<file path="src/rtl/bldc_commutator_if.sv">
// Hall/PWM inputs, gate drive and status for the six-step commutator.
// slave is the commutator side; master is the controller/driver side.
interface bldc_commutator_if;
  logic [2:0]  hall;
  logic        pwm_in;
  logic        dir;
  logic        enable;
  logic        clear_fault;
  logic        INHA;
  logic        INLA;
  logic        INHB;
  logic        INLB;
  logic        INHC;
  logic        INLC;
  logic [2:0]  sector;
  logic [1:0]  state;
  logic [1:0]  fault;
  logic [23:0] commutation_count;

  modport slave (
    input  hall, pwm_in, dir, enable, clear_fault,
    output INHA, INLA, INHB, INLB, INHC, INLC,
    output sector, state, fault, commutation_count
  );

  modport master (
    output hall, pwm_in, dir, enable, clear_fault,
    input  INHA, INLA, INHB, INLB, INHC, INLC,
    input  sector, state, fault, commutation_count
  );
endinterface

</file>
<file path="src/rtl/bldc_commutator.sv">
// Six-step BLDC commutation: hall sync/filter, sector decode, dead time,
// invalid-hall and stall faults, signed commutation step counter.
module bldc_commutator #(
  parameter int DEADTIME_CYCLES = 32,
  parameter int HALL_FILTER     = 4,
  parameter int STALL_CYCLES    = 3_200_000
) (
  input  logic CLK,
  input  logic reset,
  bldc_commutator_if.slave bus
);

  typedef enum logic [1:0] {
    IDLE  = 2'd0,
    DEAD  = 2'd1,
    DRIVE = 2'd2,
    FAULT = 2'd3
  } state_t;

  localparam logic [15:0] HF  = 16'(HALL_FILTER);
  localparam logic [15:0] DTL = 16'(DEADTIME_CYCLES - 1);
  localparam logic [31:0] STL = 32'(STALL_CYCLES);
  localparam bit          STALL_ON = (STALL_CYCLES != 0);

  // hall code -> sector, 7 for the two impossible codes
  function automatic logic [2:0] decode(input logic [2:0] code);
    logic [2:0] s;
    s = 3'd7;
    unique case (code)
      3'b101:  s = 3'd0;
      3'b100:  s = 3'd1;
      3'b110:  s = 3'd2;
      3'b010:  s = 3'd3;
      3'b011:  s = 3'd4;
      3'b001:  s = 3'd5;
      default: s = 3'd7;
    endcase
    return s;
  endfunction

  // {hi[C,B,A], lo[C,B,A]}; reverse swaps the high and low phase
  function automatic logic [5:0] pattern(
    input logic [2:0] s,
    input logic       rev
  );
    logic [2:0] hi;
    logic [2:0] lo;
    hi = 3'b000;
    lo = 3'b000;
    unique case (s)
      3'd0: begin hi = 3'b001; lo = 3'b010; end
      3'd1: begin hi = 3'b001; lo = 3'b100; end
      3'd2: begin hi = 3'b010; lo = 3'b100; end
      3'd3: begin hi = 3'b010; lo = 3'b001; end
      3'd4: begin hi = 3'b100; lo = 3'b001; end
      3'd5: begin hi = 3'b100; lo = 3'b010; end
      default: begin hi = 3'b000; lo = 3'b000; end
    endcase
    return rev ? {lo, hi} : {hi, lo};
  endfunction

  // {INHA,INLA,INHB,INLB,INHC,INLC} from a pattern and the pwm level
  function automatic logic [5:0] gate(
    input logic [5:0] p,
    input logic       pwm
  );
    return {pwm & p[3], p[0],
            pwm & p[4], p[1],
            pwm & p[5], p[2]};
  endfunction

  function automatic logic [2:0] inc6(input logic [2:0] s);
    return (s == 3'd5) ? 3'd0 : s + 3'd1;
  endfunction

  function automatic logic [2:0] dec6(input logic [2:0] s);
    return (s == 3'd0) ? 3'd5 : s - 3'd1;
  endfunction

  logic [2:0]  sync1;
  logic [2:0]  sync2;
  logic [2:0]  last;
  logic [15:0] fcnt;
  logic [15:0] fcnt_nx;
  logic [2:0]  sector;
  logic [2:0]  new_sec;
  logic        accept;
  logic        sec_chg;
  logic        step_up;
  logic        step_dn;
  logic [23:0] count;

  state_t      st;
  logic [1:0]  flt;
  logic [15:0] dcnt;
  logic [31:0] stall;
  logic        stall_hit;
  logic [5:0]  pat;
  logic [5:0]  pat_q;
  logic [5:0]  g;

  // run length of identical synced samples and the sector step it implies
  always_comb begin
    fcnt_nx = 16'd1;
    if (sync2 == last) begin
      fcnt_nx = (fcnt >= HF) ? HF : fcnt + 16'd1;
    end
    accept  = (fcnt_nx >= HF);
    new_sec = decode(sync2);
    sec_chg = accept && (new_sec != sector);
    step_up = sec_chg && (sector != 3'd7) && (new_sec != 3'd7)
              && (new_sec == inc6(sector));
    step_dn = sec_chg && (sector != 3'd7) && (new_sec != 3'd7)
              && (new_sec == dec6(sector));
    pat       = pattern(sector, bus.dir);
    stall_hit = STALL_ON && ((stall + 32'd1) >= STL);
  end

  // hall synchronizer, filter, accepted sector and net step counter
  always_ff @(posedge CLK) begin
    if (reset) begin
      sync1  <= 3'd0;
      sync2  <= 3'd0;
      last   <= 3'd0;
      fcnt   <= 16'd0;
      sector <= 3'd7;
      count  <= 24'd0;
    end else begin
      sync1 <= bus.hall;
      sync2 <= sync1;
      last  <= sync2;
      fcnt  <= fcnt_nx;
      if (accept) begin
        sector <= new_sec;
      end
      if (step_up) begin
        count <= count + 24'd1;
      end else if (step_dn) begin
        count <= count - 24'd1;
      end
    end
  end

  // commutation FSM with registered gate drive, dead time and faults
  always_ff @(posedge CLK) begin
    if (reset) begin
      st    <= IDLE;
      flt   <= 2'd0;
      dcnt  <= 16'd0;
      stall <= 32'd0;
      pat_q <= 6'd0;
      g     <= 6'd0;
    end else begin
      g <= 6'd0;
      unique case (st)
        IDLE: begin
          if (bus.enable) begin
            if (sector == 3'd7) begin
              st  <= FAULT;
              flt <= 2'd1;
            end else begin
              st   <= DEAD;
              dcnt <= 16'd0;
            end
          end
        end
        DEAD: begin
          if (sector == 3'd7) begin
            st  <= FAULT;
            flt <= 2'd1;
          end else if (!bus.enable) begin
            st <= IDLE;
          end else if (dcnt >= DTL) begin
            st    <= DRIVE;
            pat_q <= pat;
            stall <= 32'd0;
            g     <= gate(pat, bus.pwm_in);
          end else begin
            dcnt <= dcnt + 16'd1;
          end
        end
        DRIVE: begin
          if (sector == 3'd7) begin
            st  <= FAULT;
            flt <= 2'd1;
          end else if (stall_hit) begin
            st  <= FAULT;
            flt <= 2'd2;
          end else if (!bus.enable) begin
            st <= IDLE;
          end else if (pat != pat_q) begin
            st   <= DEAD;
            dcnt <= 16'd0;
          end else begin
            g     <= gate(pat_q, bus.pwm_in);
            stall <= sec_chg ? 32'd0 : stall + 32'd1;
          end
        end
        FAULT: begin
          if (bus.clear_fault && !bus.enable) begin
            st  <= IDLE;
            flt <= 2'd0;
          end
        end
        default: st <= IDLE;
      endcase
    end
  end

  assign bus.INHA              = g[5];
  assign bus.INLA              = g[4];
  assign bus.INHB              = g[3];
  assign bus.INLB              = g[2];
  assign bus.INHC              = g[1];
  assign bus.INLC              = g[0];
  assign bus.sector            = sector;
  assign bus.state             = st;
  assign bus.fault             = flt;
  assign bus.commutation_count = count;

endmodule
</file>
<file path="src/flat_wrapper.sv">
// flat-port wrapper written by rule: the top's interface ports become plain ports
module bldc_commutator_flat 
#(
  parameter int DEADTIME_CYCLES = 32,
  parameter int HALL_FILTER     = 4,
  parameter int STALL_CYCLES    = 3_200_000
)
  (CLK, reset, bus_hall, bus_pwm_in, bus_dir, bus_enable, bus_clear_fault, bus_INHA, bus_INLA, bus_INHB, bus_INLB, bus_INHC, bus_INLC, bus_sector, bus_state, bus_fault, bus_commutation_count);
  bldc_commutator_if bus_i ();
  input  logic CLK;
  input  logic reset;
  input wire logic [$bits(bus_i.hall)-1:0] bus_hall;
  input wire logic [$bits(bus_i.pwm_in)-1:0] bus_pwm_in;
  input wire logic [$bits(bus_i.dir)-1:0] bus_dir;
  input wire logic [$bits(bus_i.enable)-1:0] bus_enable;
  input wire logic [$bits(bus_i.clear_fault)-1:0] bus_clear_fault;
  output wire logic [$bits(bus_i.INHA)-1:0] bus_INHA;
  output wire logic [$bits(bus_i.INLA)-1:0] bus_INLA;
  output wire logic [$bits(bus_i.INHB)-1:0] bus_INHB;
  output wire logic [$bits(bus_i.INLB)-1:0] bus_INLB;
  output wire logic [$bits(bus_i.INHC)-1:0] bus_INHC;
  output wire logic [$bits(bus_i.INLC)-1:0] bus_INLC;
  output wire logic [$bits(bus_i.sector)-1:0] bus_sector;
  output wire logic [$bits(bus_i.state)-1:0] bus_state;
  output wire logic [$bits(bus_i.fault)-1:0] bus_fault;
  output wire logic [$bits(bus_i.commutation_count)-1:0] bus_commutation_count;
  assign bus_i.hall = bus_hall;
  assign bus_i.pwm_in = bus_pwm_in;
  assign bus_i.dir = bus_dir;
  assign bus_i.enable = bus_enable;
  assign bus_i.clear_fault = bus_clear_fault;
  assign bus_INHA = bus_i.INHA;
  assign bus_INLA = bus_i.INLA;
  assign bus_INHB = bus_i.INHB;
  assign bus_INLB = bus_i.INLB;
  assign bus_INHC = bus_i.INHC;
  assign bus_INLC = bus_i.INLC;
  assign bus_sector = bus_i.sector;
  assign bus_state = bus_i.state;
  assign bus_fault = bus_i.fault;
  assign bus_commutation_count = bus_i.commutation_count;
  bldc_commutator #(.DEADTIME_CYCLES(DEADTIME_CYCLES), .HALL_FILTER(HALL_FILTER), .STALL_CYCLES(STALL_CYCLES)) u_core (.CLK(CLK), .reset(reset), .bus(bus_i));
endmodule
</file>
<file path="config.mk">
export PLATFORM = asap7
export DESIGN_NAME = bldc_commutator_flat
export DESIGN_NICKNAME = d
export VERILOG_FILES = /design/src/rtl/bldc_commutator_if.sv /design/src/rtl/bldc_commutator.sv /design/src/flat_wrapper.sv
export SDC_FILE = /design/constraint.sdc
export NUM_CORES = 1
export LEC_CHECK = 0
export BUFFER_PORTS_ARGS = -buffer_cell BUFx2_ASAP7_75t_R
export CAP_MARGIN = 40
export CORE_MARGIN = 1
export CORE_UTILIZATION = 50
export CORNER = BC
export DETAILED_ROUTE_END_ITERATION = 12
export PLACE_DENSITY = 0.7
export SYNTH_ARGS = -nofsm -noshare
export SYNTH_HDL_FRONTEND = slang
export SYNTH_SLANG_ARGS = --single-unit
</file>
<file path="constraint.sdc">
# times in ps, capacitances in fF
create_clock -name CLK -period 1423 [get_ports CLK]
set_clock_uncertainty 15 [all_clocks]
set_input_delay 142.3 -clock CLK [delete_from_list [all_inputs] [get_ports CLK]]
set_output_delay 142.3 -clock CLK [all_outputs]
set_load 2 [all_outputs]
</file>
# Word level (Yosys, flattened, before mapping)
# Cells that the tools add are included.
[classes] n_eq_ne=37 n_lt_le_gt_ge=4 add_sub_neg=7 mux=53 reduce_logical=23 bitwise=7
[op_table] operator="$mux W32" n=8
[op_table] operator="$mux W16" n=11
[op_table] operator="$pmux W32 S2" n=1
[op_table] operator="$mux W24" n=2
[op_table] operator="$mux W6" n=8
[op_table] operator="$pmux W16 S3" n=1
[op_table] operator="$add A16 B1 Y16 const B" n=2
[op_table] operator="$add A32 B1 Y32 const B" n=1
[op_table] operator="$ge A16 B3 Y1 const B" n=2
[op_table] operator="$ge A32 B22 Y1 const B" n=1
[op_table] operator="$mux W2" n=14
[op_table] operator="$add A24 B1 Y24 const B" n=1
[op_table] operator="$sub A24 B1 Y24 const B" n=1
[op_table] operator="$eq A3 B3 Y1 const B" n=6
[op_table] operator="$ne A2 B2 Y1 const B" n=9
[op_table] operator="$pmux W3 S3" n=2
[op_table] operator="$pmux W3 S6" n=1
[op_table] operator="$ge A16 B5 Y1 const B" n=1
[op_table] operator="$pmux W2 S4" n=2
[op_table] operator="$eq A3 B2 Y1 const B" n=4
[op_table] operator="$pmux W6 S2" n=1
[op_table] operator="$reduce_or A2 Y1" n=6
[op_table] operator="$reduce_and A10 Y1" n=1
[op_table] operator="$eq A3 B3 Y1" n=3
[op_table] operator="24 further kinds" n=42
[word_totals] in_bits=9 ff_bits=116

# Logic depth before layout (Yosys ltp)
# Gate-level depths: netlist of run 1.
[depth] word_depth=11 depth_mapped=19

# Worst setup path after synthesis of run 1
# No wires, ideal clock.
[synth_path] kind="reg2reg" start="register u_core.sync2[1]" end="register u_core.count[22] (netlist: u_core.bus.commutation_count[22])" path_buffers=5 arrival_ps=450.8 t_required_ps=1394.0 path_slack_ps=943.2 stages_incl_launch_ff=20 period_less_slack_ps=479.8 cell_sequence="DFFHQNx1 > BUFx2 > NOR2x1 > AO21x1 > OR4x1 > NOR2x1 > AND3x1 > BUFx3 > INVx2 > BUFx2 > BUFx3 > FAx1 > OR4x1 > AND4x1 > OA22x2 > BUFx2 > OA31x2 > NOR3x1 > OR3x1 > AOI21x1"
[synth_between] elab_chain_cells=8 elab_cells_between_ends=21
[synth_lines] element="start: declaration" line="bldc_commutator.sv:81" text="logic [2:0] sync2;"
[synth_lines] element="start signal: assignment" line="bldc_commutator.sv:130" text="sync2 <= sync1;"
[synth_lines] element="$eq A3 B3 Y1, or another cell as far along" line="bldc_commutator.sv:105" text="if (sync2 == last) begin"
[synth_lines] element="$mux W16 / $pmux W3 S6 (equally long branches)" line="bldc_commutator.sv:105, bldc_commutator.sv:29"
[synth_lines] element="$ge A16 B3 Y1 / $ne A3 B3 Y1 (equally long branches)" line="bldc_commutator.sv:108, bldc_commutator.sv:110"
[synth_lines] element="$logic_and A1 B1 Y1" line="bldc_commutator.sv:110" text="sec_chg = accept && (new_sec != sector);"
[synth_lines] element="$logic_and A1 B1 Y1 (2 in a row)" line="bldc_commutator.sv:111, bldc_commutator.sv:113"
[synth_lines] element="$logic_and A1 B1 Y1 (on tied branches)" line="bldc_commutator.sv:112, bldc_commutator.sv:114"
[synth_lines] element="$mux W24 / $reduce_bool A2 Y1 (equally long branches)"
[synth_lines] element="end signal: assignment" line="bldc_commutator.sv:137" text="count <= count + 24'd1;"
[synth_lines] element="end signal: assignment" line="bldc_commutator.sv:139" text="count <= count - 24'd1;"
[synth_lines] element="end: declaration" line="bldc_commutator.sv:91" text="logic [23:0] count;"
# Parallel ways exist; a longest one is shown, timed or not.
# A chain may end at the register's enable or synchronous reset.

# Worst setup path in the final report of run 1
[layout_path] start="register u_core.sector[0] (netlist: u_core.bus.sector[0])" end="register u_core.count[22] (netlist: u_core.bus.commutation_count[22])"
[layout_between] elab_chain_cells=6 elab_cells_between_ends=17
[layout_lines] element="start: declaration" line="bldc_commutator.sv:85" text="logic [2:0] sector;"
[layout_lines] element="start signal: assignment" line="bldc_commutator.sv:134" text="sector <= new_sec;"
[layout_lines] element="branches (longest 6 deep; another with $add A3 B1 Y3)"
# Parallel ways; which one is timed is not known.

==> out/results.tsv, run 1 <==
metric	value	unit
library cells used by synthesis	49	
Worst VDD drop	0.559	mV
Layout Nets	863	
Boundary Pins	46	
Post-Layout Cell Count	962	
die span in y	16.3	um
Num CTS Buffers	9	
Yosys warning count	1	
wire per inst	1.97	um
router iterations before antenna repair	4	
CTS H-tree depth	3	
hold_ws	17.3	ps
Async SR Flop Fraction	0	
placer congestion estimate	0.559	
post-CTS sizing	0	
number of I/O port buffers	45	
Seq/Total Area, Yosys	0.294	
Worst Slack Setup Final	809	ps
status	finished, final reports clean	
Reg clk slew, reported paths	24	ps
vias post-DR	7344	
CP arrival	639	ps
total wire length	1890	um
Routed Antenna Nets	0	
grt ovf	0	
commonest non-fill, non-tap cell in the layout	DFFHQNx1	
area of the core	200	sq um
synthesis-stage register bit count	103	
Max FO, Critical Path	25	
Post-Syn Area	102	sq um
Hold Path Class	flip-flop to flip-flop	
min Tclk post-route	614	ps
final setup vio count	0	
number of max-cap violations	0	
Compound-Gate Fraction of Synth Area	0.215	
xor/xnor share of the synthesized area	0.0517	
Die X-Extent	16.3	um
Post-Place Setup Slack	835	ps
Post-CTS Setup Repair Bufs	0	
main combinational cell family by area after synthesis	simple AND/OR/NAND/NOR gates	
Crit. End Element	flip-flop	
simple-gate share of the synthesized area	0.353	
Total GRT Usage	0.0871	
Area Overhead vs Synth	4.55	%
CTS tree	built	
maximum number of pins on one net before global-route repair	29	
worst setup path category	flip-flop to flip-flop	
WL M3	920	um
CP Launch Type	flip-flop	
Row Count	52	
share of layout cells above drive strength 1	0.303	
DIE AREA	266	sq um
adder-cell share of the synthesized area	0.00199	
Final period util	0.431	
Final Hold Vio Count	0	
RSZ-0062 raised after global routing	no	
Syn Area/Cell	0.120	sq um
Cells after Synth	850	
Placed Cells	946	
WL M4	162	um
PD cells	1930	nW/um^2
CTS Sinks	103	
fin util	0.534	
Post-DP HPWL	1340	um
Starting Density	0.511	
clock latency on the worst-skew pair	53	ps
CP required	1448	ps
setup TNS	0	ps
Root Buffer	BUFx4	
Main synth FF type	DFFHQNx1	
number of global-route vias before repair	6541	
# hold bufs at CTS	0	
Slew Viols, Final	0	
# DRC	0	
most frequent cells in the layout	DFFHQNx1, INVx1, NOR2x1	
LEAKAGE	73.3	nW
first-pass GRT wire length	3060	um
achievable frequency	1630	MHz
Worst Max-Slew Pin Slew	150	ps
Iter 0 DRT Violations	292	
Via density	7.63	
Max Root-Sink Buffers	2	
M2 wire length	762	um
Slew headroom	0.531	
Highest Signal Layer	M5	
syn nets	860	
n_diodes	0	
==> cell families after synthesis <==
group / count (synthesis)
compound gates: 187
flops: 103
simple gates: 378
fa+ha+maj: 1
xor+xnor: 33
buf+inv: 148
==> synthesized netlist by cell type (5+ instances only) <==
cell type	n	share of area
BUFx3	5	0.0043
AOI21x1	12	0.014
NAND3x1	5	0.0078
DFFHQNx1	103	0.29
OA31x2	5	0.011
AO221x2	10	0.016
OA211x2	17	0.019
AND3x1	47	0.040
BUFx6f	5	0.0071
AND2x2	43	0.037
OR3x1	48	0.041
XNOR2x2	27	0.042
AND5x1	8	0.0091
OR2x2	22	0.019
INVx1	90	0.038
OA21x2	36	0.036
NAND2x1	44	0.038
OR5x1	14	0.016
OR4x1	26	0.026
XOR2x2	6	0.0094
OAI21x1	18	0.021
NOR2x1	74	0.063
AO21x1	53	0.045
BUFx2	42	0.030
OAI22x1	9	0.013
AO32x1	7	0.0080
AND4x1	23	0.023
NOR3x1	6	0.0094
==> registers in the layout (all words and copies together), names as in the netlist, 3 cells and up <==
signal and flops:
u_core.pat_q 6, u_core.last 3, u_core.stall 32, u_core.dcnt 16
u_core.bus.sector 3, u_core.sync2 3, u_core.g 6, u_core.bus.commutation_count 24
u_core.fcnt 3, u_core.sync1 3
==> critical path, cell delays in order (launching register included) <==
cell and delay, ps:
DFFHQNx1 102, OR3x1 38, INVx1 18, OR4x1 32, NOR2x1 25, AND3x1 63, BUFx10 35, INVx2 36
FAx1 62, OR4x1 23, AND4x1 22, OA22x2 26, OA31x2 31, NOR3x1 18, OR3x1 26, AOI21x1 8
==> layer usage <==
metal  global-route usage  vias up
M1                      -     2973
M2                  0.206     3938
M3                  0.173      385
M4                 0.0234       48
M5                 0.0212        0
M6                      0        0
M7                      0        -
==> per-stage QoR <==
step	area, sq um	total power, mW
floorplan	102	0.137
global placement	104	0.138
detailed placement	105	0.139
CTS	107	0.208
global route	107	0.212
finish	107	0.206
==> power by group <==
part	switching, mW	total, mW	leakage (nW)	internal, mW
clock network	0.0436	0.0723	1.70	0.0286
logic	0.0125	0.0217	54.7	0.00913
registers	0.00257	0.112	16.8	0.110
total	0.0587	0.206	73.3	0.148
==> area by class of cell <==
type                            instances  area [sq um]
Tap cell                              104          3.03
Timing Repair Buffer                   47          3.75
Inverter                               93          4.11
Clock inverter                          6          1.09
Multi-Input combinational cell        599          63.6
Clock buffer                           10          1.36
Fill cell                            1079          93.2
Sequential cell                       103          30.0
==> path summary, 6_finish.rpt <==
path	startpoint	end	slack (ps)	cells past startpoint
min reg2reg	u_core.sync1[1]	u_core.sync2[1]	17	1
min	u_core.sync1[1]	u_core.sync2[1]	17	1
max reg2reg	u_core.bus.sector[0]	u_core.bus.commutation_count[22]	809	15
max	u_core.bus.sector[0]	u_core.bus.commutation_count[22]	809	15
(Power assumes the default switching activity.)
==> inputs of run 2 (changes only) <==
Settings changed: ABC_AREA from default to 1, PLACE_DENSITY 0.7 to 0.69.
Clock period 1423 ps to 591 ps, I/O delays scaled along.
==> run 2 against run 1 <==
  * Flip-flop and latch count unchanged
  * Critical endpoint is now u_core.bus.commutation_count[13]
  * Power grew to 2.6 times the previous value
  * Non-clock buffer count up 9
  * Highest routed layer unchanged
  * Global-route usage hardly changed
  * Combinational power rose to 4.0 times the previous value
  * Die area rose by 15%
  * Critical path depth fell by 1
  * Largest cell class unchanged
  * Final area grew 18%
  * Sequential share of layout area down 4.3 points
  * Via count rose by 9.3%
  * Setup slack worse by 680 ps
  * Area after synthesis grew 17%
==> out/results.tsv, run 2 <==
metric	value	unit	change
Synth top cells by count	INVx1, NAND2x1, DFFHQNx1		was DFFHQNx1, INVx1, NOR2x1
CP arrival	494	ps	was 639 ps
Iter 0 DRT Violations	112		was 292
Worst Max-Slew Pin Slew	158	ps	was 150 ps
library cells used by synthesis	36		was 49
Starting Density	0.505		was 0.511
Synth area leaders	DFFHQNx1, NAND2x1, AOI21x1, OAI21x1, XOR2x2		was DFFHQNx1, NOR2x1, AO21x1, XNOR2x2, OR3x1
R2R setup slack	125	ps	was 809 ps
n_diodes	0		unchanged
status	finished, final reports clean		unchanged
grt ovf	0		unchanged
Slew headroom	0.506		was 0.531
Area Overhead vs Synth	5.41	%	was 4.55%
first-pass GRT wire length	3510	um	was 3060 um
Slew Viols, Final	0		unchanged
die span in y	17.5	um	was 16.3 um
Reg clk slew, reported paths	26	ps	was 24 ps
max FFs per register	32		unchanged
reg2reg path depth	14		was 15
hold-critical path depth	3		was 1
DIE AREA	306	sq um	was 266 sq um
number of max-cap violations	0		unchanged
Cell Area, Placed	124	sq um	was 105 sq um
Post-Syn Area	120	sq um	was 102 sq um
PD cells	4200	nW/um^2	was 1930 nW/um^2
Top cell by count, worst path	NOR2x1		
commonest non-fill, non-tap cell in the layout	INVx1		was DFFHQNx1
Hold Path Class	primary input to flip-flop		was flip-flop to flip-flop
Synth area leader	DFFHQNx1		unchanged
# DRC	0		unchanged
HP Start	bus_hall[2]		was u_core.sync1[1]
synthesis-stage register bit count	103		unchanged
Max Root-Sink Buffers	2		unchanged
placer congestion estimate	0.571		was 0.559
Main synth FF type	DFFHQNx1		unchanged
Post-CTS Setup Repair Bufs	0		unchanged
Seq/Total Area, Yosys	0.250		was 0.294
Via density	6.90		was 7.63
Layout Nets	1054		was 863
CP max stage delay	68	ps	was 102 ps
Max FO, Critical Path	24		was 25
# hold bufs at CTS	3		was 0
area of the core	238	sq um	was 200 sq um
hold_ws	12.2	ps	was 17.3 ps
Num CTS Buffers	9		unchanged
Worst VDD drop	1.51	mV	was 0.559 mV
syn nets	1028		was 860
delay-heaviest family, CP	simple AND/OR/NAND/NOR gates		unchanged
achievable frequency	2150	MHz	was 1630 MHz
Total GRT Usage	0.0870		was 0.0871
post-CTS sizing	0		unchanged
cell breakdown of the critical path	XOR2x1, OAI21x1, XOR2x2, OAI21x1, NOR2x2, NAND2x2, XOR2x2, NAND2x1, NOR2x1, NAND2x1, NOR2x1, NOR2x1, XOR2x1, OA21x2		was OR3x1, INVx1, OR4x1, NOR2x1, AND3x1, BUFx10, INVx2, FAx1, OR4x1, AND4x1, OA22x2, OA31x2, NOR3x1, OR3x1, AOI21x1
most common cell in the synthesized netlist	INVx1		was DFFHQNx1
CP Buf/Inv Count	0		was 3
Syn Area/Cell	0.118	sq um	was 0.120 sq um
Endpoint, Worst Hold	u_core.sync1[2]		was u_core.sync2[1]
total wire length	2120	um	was 1890 um
Crit. End Element	flip-flop		unchanged
share of layout cells above drive strength 1	0.233		was 0.303
Die X-Extent	17.5	um	was 16.3 um
number of global-route vias before repair	7494		was 6,541
Post-DP HPWL	1610	um	was 1340 um
Largest Register	u_core.stall		unchanged
LEAKAGE	86.3	nW	was 73.3 nW
Root Buffer	BUFx4		unchanged
Yosys warning count	1		unchanged
Filler Cell Count	1329		was 1,079
Routed Antenna Nets	0		unchanged
min Tclk post-route	466	ps	was 614 ps
reg2reg start	u_core.sync2[1]		was u_core.bus.sector[0]
Row Count	57		was 52
maximum number of pins on one net before global-route repair	33		was 29
Worst path slowest cell	DFFHQNx1		unchanged
CTS H-tree depth	3		unchanged
Final period util	0.789		was 0.431
Cells after Synth	1018		was 850
worst setup path category	flip-flop to flip-flop		unchanged
RSZ-0062 raised after global routing	no		unchanged
CTS Sinks	103		unchanged
Async SR Flop Fraction	0		unchanged
RR Endpoint	u_core.bus.commutation_count[13]		was u_core.bus.commutation_count[22]
CP Launch Type	flip-flop		unchanged
Boundary Pins	46		unchanged
design area	126	sq um	was 107 sq um
most frequent cells in the layout	INVx1, NAND2x1, DFFHQNx1		was DFFHQNx1, INVx1, NOR2x1
wire per inst	1.83	um	was 1.97 um
router iterations before antenna repair	3		was 4
vias post-DR	8028		was 7,344
number of I/O port buffers	45		unchanged
CTS tree	built		unchanged
clock latency on the worst-skew pair	54	ps	was 53 ps
Final Hold Vio Count	0		unchanged
final setup vio count	0		unchanged
share of the synthesized area in the top cell type	0.250		was 0.294
setup TNS	0	ps	unchanged
CP required	619	ps	was 1448 ps
-- run 2: routing by layer --
layer / vias to the layer above / part of all wire / global-route usage / wire length (um)
M1: 3292 / - / - / -
M7: - / 0 / 0 / 0
M4: 29 / 0.073 / 0.0174 / 156
M3: 311 / 0.47 / 0.168 / 998
M6: 0 / 0 / 0 / 0
M5: 0 / 0.013 / 0.0167 / 28
M2: 4396 / 0.44 / 0.221 / 940
-- run 2: worst max path at each step --
stage / start / endpoint / slack (ps) / cells past startpoint
5_1_grt: u_core.sync2[1] / u_core.bus.commutation_count[13] / 110 / 14
6_report: u_core.sync2[1] / u_core.bus.commutation_count[13] / 125 / 14
2_1_floorplan: u_core.sync2[2] / u_core.bus.commutation_count[14] / 232 / 18
3_5_place_dp: u_core.sync2[1] / u_core.bus.commutation_count[13] / 129 / 14
4_1_cts: u_core.sync2[1] / u_core.bus.commutation_count[13] / 128 / 14
3_3_place_gp: u_core.sync2[1] / u_core.bus.commutation_count[13] / 133 / 14
-- run 2: cell families (layout without fill, tap and decap cells) --
family,after synthesis,in the layout,synth area share
and+or+nand+nor,384,384,0.326
AOI/OAI and AO/OA,269,269,0.244
buffers and inverters,194,225,0.0884
DFF,103,103,0.250
xor gates and xnor gates,67,67,0.0903
adders and majority gates,1,1,0.00170
-- run 2: cell type report --
cell class | count | area [sq um] | area share
clock buffers | 10 | 1.15 | 0.00911
clock inverters | 6 | 1.34 | 0.0106
inverters | 153 | 6.79 | 0.0537
multi-input cells | 721 | 79.4 | 0.627
flip-flops and latches | 103 | 30.0 | 0.237
well taps | 114 | 3.32 | 0.0263
repair buffers | 56 | 4.49 | 0.0355
-- run 2: where the power goes --
part | internal (mW) | leakage, nW | switching, mW | total (mW)
clock network | 0.0604 | 1.61 | 0.110 | 0.171
registers | 0.267 | 16.8 | 0.00608 | 0.273
logic | 0.0309 | 67.9 | 0.0569 | 0.0878
-- run 2: metrics by stage --
stage	power, mW	cells	worst slack [ps]	utilization
6_report	0.531	1163	125	0.532
3_5_place_dp	0.371	1144	129	0.521
3_3_place_gp	0.370	1142	133	0.519
2_1_floorplan	0.363	1018	232	-
5_1_grt	0.547	1163	110	0.532
4_1_cts	0.534	1163	128	0.532
-- run 2: worst min-delay path, stage by stage --
cell,delay (ps)
BUFx2,10
BUFx2,12
AND2x2,12
==> inputs of run 3 (changes only) <==
Clock period 591 ps to 470 ps, I/O delays scaled along.
==> run 3 against run 2 <==
  * Clock-buffer cell count is the same
  * Sequential power grew 26%
  * First-iteration DRC count grew 49%
  * Hold slack lost 0.50 ps
  * Largest cell class unchanged
  * Highest routed layer unchanged
==> out/results.tsv, run 3 (synthesized netlist as in run 2, its figures left out) <==
metric	value	unit	change
number of global-route vias before repair	7534		was 7,494
FF/Latch Area	30.0	sq um	unchanged
Crit. End Element	flip-flop		unchanged
Root Buffer	BUFx4		unchanged
Largest Register	u_core.stall		unchanged
Filler Cell Count	1294		was 1,329
first-pass GRT wire length	3600	um	was 3510 um
multi-input logic area	79.4	sq um	unchanged
CTS tree	built		unchanged
Row Count	57		unchanged
Routed Antenna Nets	0		unchanged
Area Overhead vs Synth	5.41	%	unchanged
WL M4	147	um	was 156 um
clock latency on the worst-skew pair	53	ps	was 54 ps
Layout Nets	1059		was 1,054
crit path launch	u_core.stall[0]		was u_core.sync2[1]
max FFs per register	32		unchanged
most frequent cells in the layout	INVx1, NAND2x1, DFFHQNx1		unchanged
min Tclk post-route	420	ps	was 466 ps
Post-CTS Setup Repair Bufs	0		unchanged
CP required	502	ps	was 619 ps
number of max-cap violations	0		unchanged
Slew headroom	0.529		was 0.506
share of layout cells above drive strength 1	0.236		was 0.233
Die X-Extent	17.5	um	unchanged
final setup vio count	0		unchanged
Highest Signal Layer	M5		unchanged
RSZ-0062 raised after global routing	no		unchanged
Hold Path Class	primary input to flip-flop		unchanged
Total GRT Usage	0.0891		was 0.0870
Num CTS Buffers	9		unchanged
Boundary Pins	46		unchanged
Slew Viols, Final	0		unchanged
status	finished, final reports clean		unchanged
CP arrival	451	ps	was 494 ps
Tot Pwr	0.663	mW	was 0.531 mW
worst setup path category	flip-flop to flip-flop		unchanged
Final period util	0.893		was 0.789
wire per inst	1.86	um	was 1.83 um
CTS H-tree depth	3		unchanged
Worst Max-Slew Pin Slew	151	ps	was 158 ps
reg2reg path depth	20		was 14
Iter 0 DRT Violations	167		was 112
design area	126	sq um	unchanged
Reg clk slew, reported paths	25	ps	was 26 ps
Starting Density	0.505		unchanged
hold-critical path depth	4		was 3
RR Endpoint	u_core.stall[8]		was u_core.bus.commutation_count[13]
achievable frequency	2380	MHz	was 2150 MHz
commonest non-fill, non-tap cell in the layout	INVx1		unchanged
Post-Layout Cell Count	1168		was 1,163
total wire length	2180	um	was 2120 um
maximum number of pins on one net before global-route repair	75		was 33
area of the core	238	sq um	unchanged
Placed Cells	1146		was 1,144
Via density	6.93		was 6.90
setup TNS	0	ps	unchanged
n_diodes	0		unchanged
Cell Area, Placed	124	sq um	unchanged
Worst VDD drop	1.93	mV	was 1.51 mV
PD cells	5240	nW/um^2	was 4200 nW/um^2
Max Root-Sink Buffers	2		unchanged
die span in y	17.5	um	unchanged
number of I/O port buffers	45		unchanged
HP Start	bus_pwm_in		was bus_hall[2]
hold_ws	11.6	ps	was 12.2 ps
reg2reg start	u_core.stall[0]		was u_core.sync2[1]
router iterations before antenna repair	3		unchanged
grt ovf	0		unchanged
Post-DP HPWL	1640	um	was 1610 um
M2 wire length	957	um	was 940 um
DIE AREA	306	sq um	unchanged
CTS Sinks	103		unchanged
Endpoint, Worst Hold	u_core.g[5]		was u_core.sync1[2]
# DRC	0		unchanged
CP Launch Type	flip-flop		unchanged
vias post-DR	8092		was 8,028
Max FO, Critical Path	32		was 24
R2R setup slack	50	ps	was 125 ps
Final Hold Vio Count	0		unchanged
placer congestion estimate	0.560		was 0.571
LEAKAGE	86.4	nW	was 86.3 nW
WL M3	1040	um	was 998 um
==> run 3: cell count changes in the layout (fill, tap and decap cells not counted), sizes merged <==
cell	before	now
BUF	66	71
CKINVDC	3	2
INV	156	157
==> run 3: worst max-delay path by stage <==
| stage | endpoint | slack (ps) | depth (start not counted) |
|---|---|---|---|
| finish | u_core.stall[8] | 50 | 20 |
| global route | u_core.stall[8] | 32 | 20 |
| CTS | u_core.bus.commutation_count[11] | 53 | 13 |
| detailed placement | u_core.bus.commutation_count[11] | 52 | 13 |
| global placement | u_core.bus.commutation_count[11] | 56 | 13 |
| floorplan | u_core.bus.commutation_count[14] | 111 | 18 |
==> run 3: power by group <==
part	leakage, nW	total [mW]	switching [mW]	internal (mW)
combinational	68.1	0.112	0.0724	0.0395
sequential	16.8	0.343	0.00773	0.335
clock	1.51	0.208	0.134	0.0739
==> run 3: layer usage <==
layer  GRT usage  vias to the layer above
M1             -                     3300
M2         0.224                     4461
M3         0.175                      302
M4        0.0178                       29
M5        0.0168                        0
M6             0                        0
M7             0                        -
==> run 3: final cells by class <==
type / instances / share of cell area
inverters: 153 / 0.0537
well taps: 114 / 0.0263
clock buffers: 10 / 0.00911
clock inverters: 6 / 0.00888
flip-flops and latches: 103 / 0.237
multi-input cells: 721 / 0.627
repair buffers: 61 / 0.0372
==> run 3: stage by stage <==
stage	utilization	setup slack, ps
final	0.532	50.4
after CTS	0.532	53.0
after global routing	0.532	31.9
after floorplan	-	111
after detailed placement	0.521	52.0
after global placement	0.520	56.2
==> run 3: what timing repair did <==
action                    in CTS  in global routing
hold endpoints to repair       3                  0
hold buffers                   6                  0
resized for setup              0                  0
==> run 3: critical path, cell delays in order, from the launching register on <==
cell,delay [ps]
DFFHQNx1,51
NOR2x1,20
NAND2x2,16
NOR2x1,23
NAND2x2,19
INVx3,14
NAND2x2,15
INVx1,11
NAND2x1,11
NOR2x1,13
NAND2x1,15
NAND2x1,12
NOR2x1,9
INVx1,8
AOI21x1,17
INVx2,11
NAND3x2,18
AOI21x1,10
BUFx3,38
NAND2x1,27
AOI21x1,11
